===== src/rtl/pong_renderer.sv =====
// Pong frame renderer: per-pixel hit tests against per-frame shadowed object positions,
// followed by registered colour selection with a HIT-triggered flash of the ball and border.
module pong_renderer #(
    parameter int unsigned COORD_W      = 11,
    parameter int unsigned COLOR_W      = 4,
    parameter int unsigned H_ACTIVE     = 640,
    parameter int unsigned V_ACTIVE     = 480,
    parameter int unsigned PADDLE_W     = 10,
    parameter int unsigned PADDLE_H     = 50,
    parameter int unsigned BALL_SIZE    = 10,
    parameter int unsigned PADDLE1X     = 20,
    parameter int unsigned PADDLE2X     = 610,
    parameter int unsigned FLASH_FRAMES = 8
) (
    input  logic               VGA_CLOCK,
    input  logic               RESET_N,
    input  logic [COORD_W-1:0] XPOS,
    input  logic [COORD_W-1:0] YPOS,
    input  logic               DISP_EN,
    input  logic               FRAME_START,
    input  logic [COORD_W-1:0] PADDLE1Y,
    input  logic [COORD_W-1:0] PADDLE2Y,
    input  logic [COORD_W-1:0] BALLX,
    input  logic [COORD_W-1:0] BALLY,
    input  logic               HIT,
    output logic [COLOR_W-1:0] R,
    output logic [COLOR_W-1:0] G,
    output logic [COLOR_W-1:0] B,
    output logic               DISP_EN_OUT
);

    localparam int unsigned FlashW = (FLASH_FRAMES < 2) ? 1 : $clog2(FLASH_FRAMES + 1);

    localparam logic [COORD_W-1:0] Paddle1X  = COORD_W'(PADDLE1X);
    localparam logic [COORD_W-1:0] Paddle2X  = COORD_W'(PADDLE2X);
    localparam logic [COORD_W-1:0] XLast     = COORD_W'(H_ACTIVE - 1);
    localparam logic [COORD_W-1:0] YLast     = COORD_W'(V_ACTIVE - 1);
    localparam logic [COORD_W:0]   PaddleWEx = (COORD_W + 1)'(PADDLE_W);
    localparam logic [COORD_W:0]   PaddleHEx = (COORD_W + 1)'(PADDLE_H);
    localparam logic [COORD_W:0]   BallEx    = (COORD_W + 1)'(BALL_SIZE);
    localparam logic [FlashW-1:0]  FlashLoad = FlashW'(FLASH_FRAMES);
    localparam logic [COLOR_W-1:0] Ones      = {COLOR_W{1'b1}};
    localparam logic [COLOR_W-1:0] Zero      = '0;

    // Half-open span test with one extra bit so origin+size never wraps to the left edge.
    function automatic logic in_span(input logic [COORD_W-1:0] pos,
                                     input logic [COORD_W-1:0] origin,
                                     input logic [COORD_W:0]   size);
        logic [COORD_W:0] p;
        logic [COORD_W:0] lo;
        logic [COORD_W:0] hi;
        p  = {1'b0, pos};
        lo = {1'b0, origin};
        hi = lo + size;
        return (p >= lo) && (p < hi);
    endfunction

    logic [COORD_W-1:0] p1y_q, p2y_q, bx_q, by_q;
    logic [FlashW-1:0]  flash_q, flash_d;

    logic hit_p1_d, hit_p2_d, hit_ball_d, border_d;
    logic hit_p1_q, hit_p2_q, hit_ball_q, border_q, de1_q;

    logic [COLOR_W-1:0] r_d, g_d, b_d;

    always_ff @(posedge VGA_CLOCK or negedge RESET_N) begin
        if (!RESET_N) begin
            p1y_q <= '0;
            p2y_q <= '0;
            bx_q  <= '0;
            by_q  <= '0;
        end else if (FRAME_START) begin
            p1y_q <= PADDLE1Y;
            p2y_q <= PADDLE2Y;
            bx_q  <= BALLX;
            by_q  <= BALLY;
        end
    end

    always_comb begin
        flash_d = flash_q;
        if (HIT) begin
            flash_d = FlashLoad;
        end else if (FRAME_START && (flash_q != '0)) begin
            flash_d = flash_q - 1'b1;
        end
    end

    always_ff @(posedge VGA_CLOCK or negedge RESET_N) begin
        if (!RESET_N) begin
            flash_q <= '0;
        end else begin
            flash_q <= flash_d;
        end
    end

    always_comb begin
        hit_p1_d   = in_span(XPOS, Paddle1X, PaddleWEx) && in_span(YPOS, p1y_q, PaddleHEx);
        hit_p2_d   = in_span(XPOS, Paddle2X, PaddleWEx) && in_span(YPOS, p2y_q, PaddleHEx);
        hit_ball_d = in_span(XPOS, bx_q, BallEx) && in_span(YPOS, by_q, BallEx);
        border_d   = (XPOS == '0) || (XPOS == XLast) || (YPOS == '0) || (YPOS == YLast);
    end

    always_ff @(posedge VGA_CLOCK or negedge RESET_N) begin
        if (!RESET_N) begin
            hit_p1_q   <= 1'b0;
            hit_p2_q   <= 1'b0;
            hit_ball_q <= 1'b0;
            border_q   <= 1'b0;
            de1_q      <= 1'b0;
        end else begin
            hit_p1_q   <= hit_p1_d;
            hit_p2_q   <= hit_p2_d;
            hit_ball_q <= hit_ball_d;
            border_q   <= border_d;
            de1_q      <= DISP_EN;
        end
    end

    // Paddles outrank ball/border, so they stay white even while flashing.
    always_comb begin
        r_d = Zero;
        g_d = Zero;
        b_d = Zero;
        if (de1_q) begin
            if (hit_p1_q || hit_p2_q) begin
                r_d = Ones;
                g_d = Ones;
                b_d = Ones;
            end else if (hit_ball_q || border_q) begin
                r_d = Ones;
                g_d = (flash_q != '0) ? Zero : Ones;
                b_d = (flash_q != '0) ? Zero : Ones;
            end else begin
                b_d = Ones;
            end
        end
    end

    always_ff @(posedge VGA_CLOCK or negedge RESET_N) begin
        if (!RESET_N) begin
            R           <= Zero;
            G           <= Zero;
            B           <= Zero;
            DISP_EN_OUT <= 1'b0;
        end else begin
            R           <= r_d;
            G           <= g_d;
            B           <= b_d;
            DISP_EN_OUT <= de1_q;
        end
    end

endmodule


===== config.mk =====
export PLATFORM = ihp-sg13g2
export DESIGN_NAME = pong_renderer
export DESIGN_NICKNAME = d
export VERILOG_FILES = /design/src/rtl/pong_renderer.sv
export SDC_FILE = /design/constraint.sdc
export NUM_CORES = 1
export LEC_CHECK = 0
export BUFFER_PORTS_ARGS = -buffer_cell sg13g2_buf_2
export CORE_MARGIN = 20
export CORE_UTILIZATION = 40
export DETAILED_ROUTE_END_ITERATION = 6
export PLACE_DENSITY = 0.72
export REMOVE_ABC_BUFFERS = 1
export SLEW_MARGIN = 20
export SYNTH_ARGS = -nofsm -noshare
export SYNTH_HDL_FRONTEND = slang
export SYNTH_SLANG_ARGS = --single-unit

===== constraint.sdc =====
create_clock -name VGA_CLOCK -period 2.47 [get_ports VGA_CLOCK]
set_input_delay 0.494 -clock VGA_CLOCK [delete_from_list [all_inputs] [get_ports VGA_CLOCK]]
set_output_delay 0.494 -clock VGA_CLOCK [all_outputs]
set_load 0.02 [all_outputs]

==> results of run 1 <==
metrics by stage:
| stage | instance area [sq um] | utilization | std cells |
|---|---|---|---|
| after floorplan | 7604 | - | 538 |
| after global placement | 8627 | 0.4298 | 658 |
| after detailed placement | 8627 | 0.4298 | 658 |
| after CTS | 9415 | 0.4690 | 682 |
| after global routing | 9415 | 0.4690 | 682 |
| final | 9415 | 0.4690 | 682 |
routing by layer:
metal   GRT usage  part of all wire
Metal2     0.1806              0.51
Metal3     0.1128              0.44
Metal4  0.0006719             0.043
Metal5          0            0.0027
logic make-up after synthesis:
group / count (synthesis) / share of synthesized area
compound gates: 155 / 0.1938
buf+inv: 96 / 0.1071
flops: 57 / 0.3371
xor+xnor: 22 / 0.03855
simple gates: 238 / 0.2595
mux: 29 / 0.06396
power breakdown:
| part | switching [mW] | internal (mW) |
|---|---|---|
| logic | 0.256 | 0.215 |
| registers | 0.0653 | 1.32 |
| clock network | 0.364 | 0.977 |
| total | 0.685 | 2.52 |
cells in the mapped netlist (11+ instances only):
cell type / number
o21ai_1: 70
dfrbpq_1: 57
nand2_1: 48
nor2_1: 45
buf_1: 36
inv_1: 34
a21oi_1: 33
mux2_1: 27
nand2b_1: 26
a221oi_1: 21
nand3_1: 21
nor3_1: 18
a22oi_1: 16
nand4_1: 16
a21o_1: 14
nor2b_1: 14
xnor2_1: 14
nor4_1: 11
critical path, cell delays in order, from the launching register on:
cell	delay [ps]
dfrbpq_1	240
a21o_1	240
nand3_1	220
xor2_1	150
a21oi_2	80
o21ai_1	60
a221oi_1	170
nand4_1	160
nor3_1	130
layout make-up:
class / instances / area [sq um] / share of cell area
inverter: 37 / 206.8 / 0.02197
clock inverter: 7 / 38.10 / 0.004047
multi-input combinational: 444 / 4605 / 0.4891
sequential: 57 / 2792 / 0.2966
timing repair buffer: 120 / 1023 / 0.1087
clock buffer: 17 / 749.3 / 0.07959
flip-flops by register name (all words and copies together), names as in the netlist:
signal       flops
B                1
DISP_EN_OUT      1
G                1
R                1
border_q         1
bx_q            11
by_q            11
de1_q            1
flash_q          4
hit_ball_q       1
hit_p1_q         1
hit_p2_q         1
p1y_q           11
p2y_q           11
worst min-delay path by stage:
stage,slack (ps),end,cells after the start
2_1_floorplan,200,DISP_EN_OUT,0
3_3_place_gp,210,DISP_EN_OUT,0
3_5_place_dp,210,DISP_EN_OUT,0
4_1_cts,210,DISP_EN_OUT,0
5_1_grt,250,de1_q,1
6_report,220,DISP_EN_OUT,0
==> impl_metrics.csv, run 1 <==
group,metric,value,unit
outcome,status,"complete, but fails checks",
outcome,violations,"max-fanout violations",
sta,fin_crit,1581,ps
clock_tree,cts_resized,0,
finish,layout-drive-gt1-share,0.1642,
drt,initialDrtViolationCount,259,
critical_path,arrival,1750,ps
yosys,ys_ff_latch,57,
critical_path,crit_end,"hit_ball_q",
floorplanning,core_area,20070,sq um
finish,final_cell_mix,"buf_2, o21ai_1, dfrbpq_1, nand2_1, nor2_1",
sta,skew,21.36,ps
min_path,hold_start,"de1_q",
sta,whs,218.5,ps
grt,grtUsageTotal,0.07151,
finish,diodes,0,
drt,drc,0,
floorplanning,ioPinCount,84,
min_path,hold_path_class,"reg -> reg",
yosys,synth_largest_area_cell,"dfrbpq_1",
yosys,synth_area_leaders,"dfrbpq_1, o21ai_1, mux2_1, nand2_1, nor2_1",
finish,final_common_cell,"buf_2",
placement,dpl.hpwl,14.24,mm
sta,hold_viol,0,
critical_path,reg2reg_depth,8,
placement,pre_cts_ws,649.9,ps
power,p_leak,721.9,nW
sta,setup_tns,0,ps
drt,wl_metal4,753,um
sta,drv_fanout,1,
power,irDropWorstVdd,6.915,mV
clock_tree,root_buffer,"buf_8",
yosys,synthCells,597,
drt,wire_per_inst,25.75,um
critical_path,r2r-end,"hit_ball_q",
sta,post-route-period-util,0.6402,
critical_path,critPathLaunchType,"register",
drt,drt_wl_total,17.56,mm
clock_tree,holdBufCountCts,0,
drt,wl_metal3,7.771,mm
placement,globalplace.congestion,0.5396,
sta,setup_viol,0,
sta,max_slew_margin,0.8975,
finish,syn_to_final_growth,13.64,%
placement,portBuffers,83,
drt,metal2_length,8.990,mm
sta,worst_slew_pin_slew,257.0,ps
floorplanning,row_count,37,
sta,maxSlewViolCount,0,
floorplanning,die-height,183.9,um
drt,ant_nets,0,
yosys,synth.distinct_cells,37,
clock_tree,path_clk_slew,30,ps
sta,rsz0062_at_grt,"no",
critical_path,criticalPathCategory,"reg -> reg",
yosys,synth_area,8285,sq um
sta,fin_ws,888.6,ps
clock_tree,postCtsSetupBuffers,0,
clock_tree,cts_made_buffers,17,
grt,grt_max_degree,17,
job,max_cap_violations,0,
critical_path,reg2reg_slack,890,ps
floorplanning,dieArea,33820,sq um
grt,grt_pass1_vias,4363,
power,cellPowerDensity,340.0,nW/um^2
sta,max_freq,0.6324,GHz
grt,grt_pass1_wl,27.82,mm
critical_path,critPathMaxFanout,7,
clock_tree,cts_buffer_depth,2,
drt,first_pass_iters,5,
yosys,syn_avg_cell_area,13.88,sq um
floorplanning,initial_utilization,0.4127,
yosys,yosysSeqAreaShare,0.3371,
clock_tree,clock-sinks,57,
yosys,yosysTopAreaCellShare,0.3371,
power,power,3.201,mW
floorplanning,die_w,183.9,um
critical_path,r2r-start,"by_q[2]",
critical_path,crit_path_start,"by_q[2]",
critical_path,end_kind,"register",
clock_tree,cts_tree,"done",
critical_path,crit_required,2630,ps
yosys,ys.flop_type,"dfrbpq_1",
finish,fin_nets,748,
clock_tree,htree_levels,4,
yosys,yosysWarnings,1,
drt,routed_via_density,6.563,
grt,gr-total-overflow,0,
grt,antenna_found_initial,0,
floorplanning,n_tap_cell,0,
clock_tree,clk_latency,300,ps
finish,fillers,1206,
drt,vias,4476,
(Power assumes the default switching activity.)
==> inputs of run 2 (changes only) <==
==> constraint.sdc (replaced) <==
create_clock -name VGA_CLOCK -period 1.7 [get_ports VGA_CLOCK]
set_input_delay 0.34 -clock VGA_CLOCK [delete_from_list [all_inputs] [get_ports VGA_CLOCK]]
set_output_delay 0.34 -clock VGA_CLOCK [all_outputs]
set_load 0.02 [all_outputs]
==> impl_metrics.csv, run 2 (same netlist as run 1, synthesis figures left out) <==
group,metric,value,unit
finish,final_cell_mix,"buf_2, o21ai_1, dfrbpq_1, nand2_1, nor2_1",
clock_tree,cts_made_buffers,17,
min_path,whs_path_depth,1,
power,irDropWorstVdd,7.043,mV
sta,rsz0062_at_grt,"no",
drt,drc,0,
critical_path,critPathMaxFanout,7,
min_path,hold_start,"DISP_EN",
placement,portBuffers,83,
outcome,status,"complete, but fails checks",
critical_path,crit_required,1850,ps
sta,max_slew_margin,0.8796,
clock_tree,path_clk_slew,30,ps
placement,dpl.hpwl,14.41,mm
drt,routed_via_density,6.493,
floorplanning,dieArea,33820,sq um
clock_tree,cts_tree,"done",
job,max_cap_violations,0,
critical_path,reg2reg_depth,8,
placement,place_area,8666,sq um
sta,skew,1.923,ps
drt,drt_wl_total,18.06,mm
clock_tree,root_buffer,"buf_8",
sta,fin_ws,127.6,ps
critical_path,criticalPathCategory,"reg -> reg",
finish,layout-drive-gt1-share,0.1652,
sta,hold_viol,0,
floorplanning,n_tap_cell,0,
critical_path,critPathBufInv,0,
sta,post-route-period-util,0.9249,
grt,grt_pass1_vias,4419,
placement,globalplace.congestion,0.5460,
critical_path,critPathLaunchType,"register",
finish,diodes,0,
drt,initialDrtViolationCount,232,
floorplanning,row_count,37,
finish,fin_nets,756,
placement,pre_cts_ws,67.81,ps
sta,setup_tns,0,ps
floorplanning,initial_utilization,0.4127,
drt,ant_nets,0,
floorplanning,ioPinCount,84,
grt,grt_pass1_wl,28.26,mm
critical_path,arrival,1720,ps
power,cellPowerDensity,491.8,nW/um^2
critical_path,crit_chain,"a21o_1 -> nand3_1 -> xor2_1 -> a21oi_2 -> o21ai_1 -> a221oi_1 -> nand4_1 -> nor3_1",
floorplanning,core_area,20070,sq um
critical_path,r2r-end,"hit_ball_q",
drt,first_pass_iters,4,
power,p_leak,717.0,nW
finish,stdcell_area,9477,sq um
critical_path,cpMaxStageDelayCell,"dfrbpq_1",
finish,syn_to_final_growth,14.39,%
clock_tree,cts_buffer_depth,2,
clock_tree,htree_levels,4,
critical_path,slowest_delay,250,ps
sta,drv_fanout,1,
clock_tree,clk_latency,290,ps
sta,fin_crit,1572,ps
grt,antenna_found_initial,0,
grt,grtUsageTotal,0.07285,
floorplanning,die_w,183.9,um
grt,grt_max_degree,17,
power,power,4.660,mW
min_path,whs_endpoint,"de1_q",
critical_path,reg2reg_slack,130,ps
critical_path,r2r-start,"by_q[1]",
critical_path,end_kind,"register",
grt,gr-total-overflow,0,
drt,vias,4480,
min_path,hold_path_class,"in -> reg",
finish,fillers,1216,
sta,setup_viol,0,
finish,final_common_cell,"buf_2",
critical_path,path_delay_family,"compound AO/OA/AOI/OAI gates",
sta,max_freq,0.6360,GHz
drt,wire_per_inst,26.17,um
outcome,violations,"max-fanout violations",
floorplanning,die-height,183.9,um
sta,whs,138.0,ps
clock_tree,clock-sinks,57,
sta,maxSlewViolCount,0,
sta,worst_slew_pin_slew,301.9,ps
## run 2: cell types whose count changed in the layout (fill, tap and decap cells not counted), sizes merged
| cell | previous run | this run |
|---|---|---|
| buf | 137 | 145 |
## run 2: per-stage QoR
step	std cells	util
finish	690	0.4721
global route	690	0.4721
CTS	687	0.4709
detailed placement	663	0.4317
global placement	663	0.4317
floorplan	538	-
## run 2: cell type report
cell class                      instances  area (sq um)  share of cell area
Timing Repair Buffer                  128          1083              0.1143
Clock buffer                           17         749.3             0.07907
Clock inverter                          7         38.10            0.004021
Multi-Input combinational cell        444          4605              0.4859
Inverter                               37         206.8             0.02183
Sequential cell                        57          2794              0.2949
## run 2: report_power, final
group          internal [mW]  switching, mW
Combinational          0.316          0.369
Clock                   1.42          0.533
Sequential              1.92          0.101
Total                   3.66           1.00
## run 2: metal layers
layer	routed length, um	vias up	GRT usage
Metal2	9283	2027	0.1883
Metal4	783	2	0.0006719
Metal1	-	2323	-
Metal3	7960	128	0.1116
Metal5	32	-	0
## run 2: worst max path at each step
stage,start,to,cells past startpoint
after floorplan,by_q[4],hit_ball_q,8
after global placement,YPOS[9],hit_ball_q,9
after detailed placement,YPOS[1],hit_p1_q,9
after CTS,by_q[5],hit_ball_q,8
after global routing,by_q[1],hit_ball_q,8
final,by_q[1],hit_ball_q,8
## run 2: what timing repair did
| item | 4_1_cts | 5_1_grt |
|---|---|---|
| setup endpoints to repair | 0 | 1 |
| setup buffers | 0 | 3 |
| gates resized for setup | 0 | 1 |
| hold buffers | 0 | 0 |
==> inputs of run 3 (changes only) <==
==> constraint.sdc (replaced) <==
create_clock -name VGA_CLOCK -period 1.8 [get_ports VGA_CLOCK]
set_input_delay 0.36 -clock VGA_CLOCK [delete_from_list [all_inputs] [get_ports VGA_CLOCK]]
set_output_delay 0.36 -clock VGA_CLOCK [all_outputs]
set_load 0.02 [all_outputs]
==> impl_metrics.csv, run 3 (same netlist as run 1, synthesis figures left out) <==
group,metric,value,unit
critical_path,cpMaxStageDelayCell,"dfrbpq_1",
critical_path,reg2reg_depth,9,
critical_path,path_delay_family,"simple AND/OR/NAND/NOR gates",
drt,vias,4572,
power,irDropWorstVdd,10.15,mV
power,switching_share,0.2178,
power,pwr-share-clk,0.420,
finish,utilization,0.4710,
floorplanning,row_count,37,
grt,antenna_found_initial,0,
drt,first_pass_iters,5,
drt,drc,0,
sta,setup_viol,0,
power,power_frac_seq,0.432,
placement,portBuffers,83,
power,switchingPower,961.6,uW
placement,dpl.hpwl,14.66,mm
critical_path,critPathMaxFanout,7,
critical_path,worst_path_most_repeated_cell,"a221oi_1",
clock_tree,clk_latency,290,ps
clock_tree,cts_buffer_depth,2,
finish,fin_nets,752,
critical_path,cp.depth,9,
finish,final_cell_mix,"buf_2, o21ai_1, dfrbpq_1, nand2_1, nor2_1",
min_path,whs_path_depth,1,
sta,maxSlewViolCount,0,
min_path,hold_path_class,"in -> reg",
critical_path,r2r-end,"hit_ball_q",
drt,metal2_length,9.165,mm
floorplanning,dieArea,33820,sq um
critical_path,critPathLaunchType,"register",
finish,layout-drive-gt1-share,0.1676,
finish,stdcell_area,9455,sq um
sta,fin_ws,217.6,ps
min_path,whs_endpoint,"de1_q",
floorplanning,die-height,183.9,um
sta,max_slew_margin,0.8812,
floorplanning,core_area,20070,sq um
placement,globalplace.congestion,0.5439,
min_path,hold_start,"DISP_EN",
sta,fin_crit,1582,ps
drt,wire_per_inst,26.51,um
sta,rsz0062_at_grt,"no",
grt,grtUsageTotal,0.07355,
grt,gr-total-overflow,0,
finish,syn_to_final_growth,14.13,%
drt,routed_via_density,6.665,
placement,pre_cts_ws,176.9,ps
critical_path,end_kind,"register",
clock_tree,cts_tree,"done",
sta,drv_fanout,1,
critical_path,arrival,1740,ps
clock_tree,postCtsSetupBuffers,0,
drt,wl_metal3,8.129,mm
outcome,status,"complete, but fails checks",
finish,diodes,0,
outcome,violations,"max-fanout violations",
floorplanning,ioPinCount,84,
critical_path,r2r-start,"by_q[4]",
critical_path,reg2reg_slack,220,ps
sta,hold_viol,0,
floorplanning,initial_utilization,0.4127,
critical_path,slowest_delay,250,ps
job,max_cap_violations,0,
clock_tree,cts_resized,0,
clock_tree,clock-sinks,57,
clock_tree,cts_made_buffers,17,
sta,skew,4.900,ps
power,comb_power_share,0.148,
floorplanning,die_w,183.9,um
sta,post-route-period-util,0.8791,
grt,grt_pass1_wl,28.65,mm
clock_tree,holdBufCountCts,0,
drt,initialDrtViolationCount,294,
critical_path,crit_required,1960,ps
grt,grt_max_degree,17,
finish,final_common_cell,"buf_2",
clock_tree,htree_levels,4,
placement,place_inst,662,
drt,wl_metal4,888,um
placement,place_area,8667,sq um
power,p_int,3.453,mW
critical_path,crit_chain,"buf_1 -> nand3_1 -> nor2_1 -> xnor2_1 -> a221oi_1 -> o21ai_1 -> a221oi_1 -> nand4_1 -> nor3_1",
critical_path,criticalPathCategory,"reg -> reg",
clock_tree,path_clk_slew,30,ps
sta,worst_slew_pin_slew,298.0,ps
drt,ant_nets,0,
floorplanning,n_tap_cell,0,
power,p_leak,718.4,nW
sta,setup_tns,0,ps
grt,grt_pass1_vias,4503,
sta,max_freq,0.6320,GHz
sta,whs,163.3,ps
power,cellPowerDensity,467.0,nW/um^2
critical_path,critPathBufInv,1,
power,power,4.415,mW
drt,drt_wl_total,18.19,mm
clock_tree,root_buffer,"buf_8",
finish,fin_cells,686,
==> run 3: cell count changes in the layout (fill, tap and decap cells not counted), sizes merged <==
cell,before,now
buf,145,141
==> run 3: cell type report <==
class,instances,area (sq um)
Inverter,37,206.8
Multi-Input combinational cell,444,4605
Clock inverter,7,38.10
Sequential cell,57,2792
Fill cell,1212,10620
Clock buffer,17,749.3
Timing Repair Buffer,124,1063
==> run 3: layer usage <==
metal	global-route usage	part of all wire	vias to the layer above
Metal1	-	-	2312
Metal2	0.1849	0.50	2081
Metal3	0.1172	0.45	177
Metal4	0	0.049	2
Metal5	0	0.00027	-
==> run 3: worst max-delay path by stage <==
stage | start | end | slack, ps
floorplan | by_q[4] | hit_ball_q | 410
global placement | YPOS[1] | hit_p2_q | 220
detailed placement | YPOS[1] | hit_p2_q | 180
CTS | by_q[4] | hit_ball_q | 210
global route | by_q[4] | hit_ball_q | 80
finish | by_q[4] | hit_ball_q | 220
==> run 3: power groups by stage <==
stage	clock, mW	combinational (mW)	sequential [mW]
2_1_floorplan	0	0.403	1.90
3_3_place_gp	0	0.626	1.91
3_5_place_dp	0	0.644	1.92
4_1_cts	1.88	0.648	1.91
5_1_grt	1.93	0.720	1.92
6_report	1.86	0.653	1.91
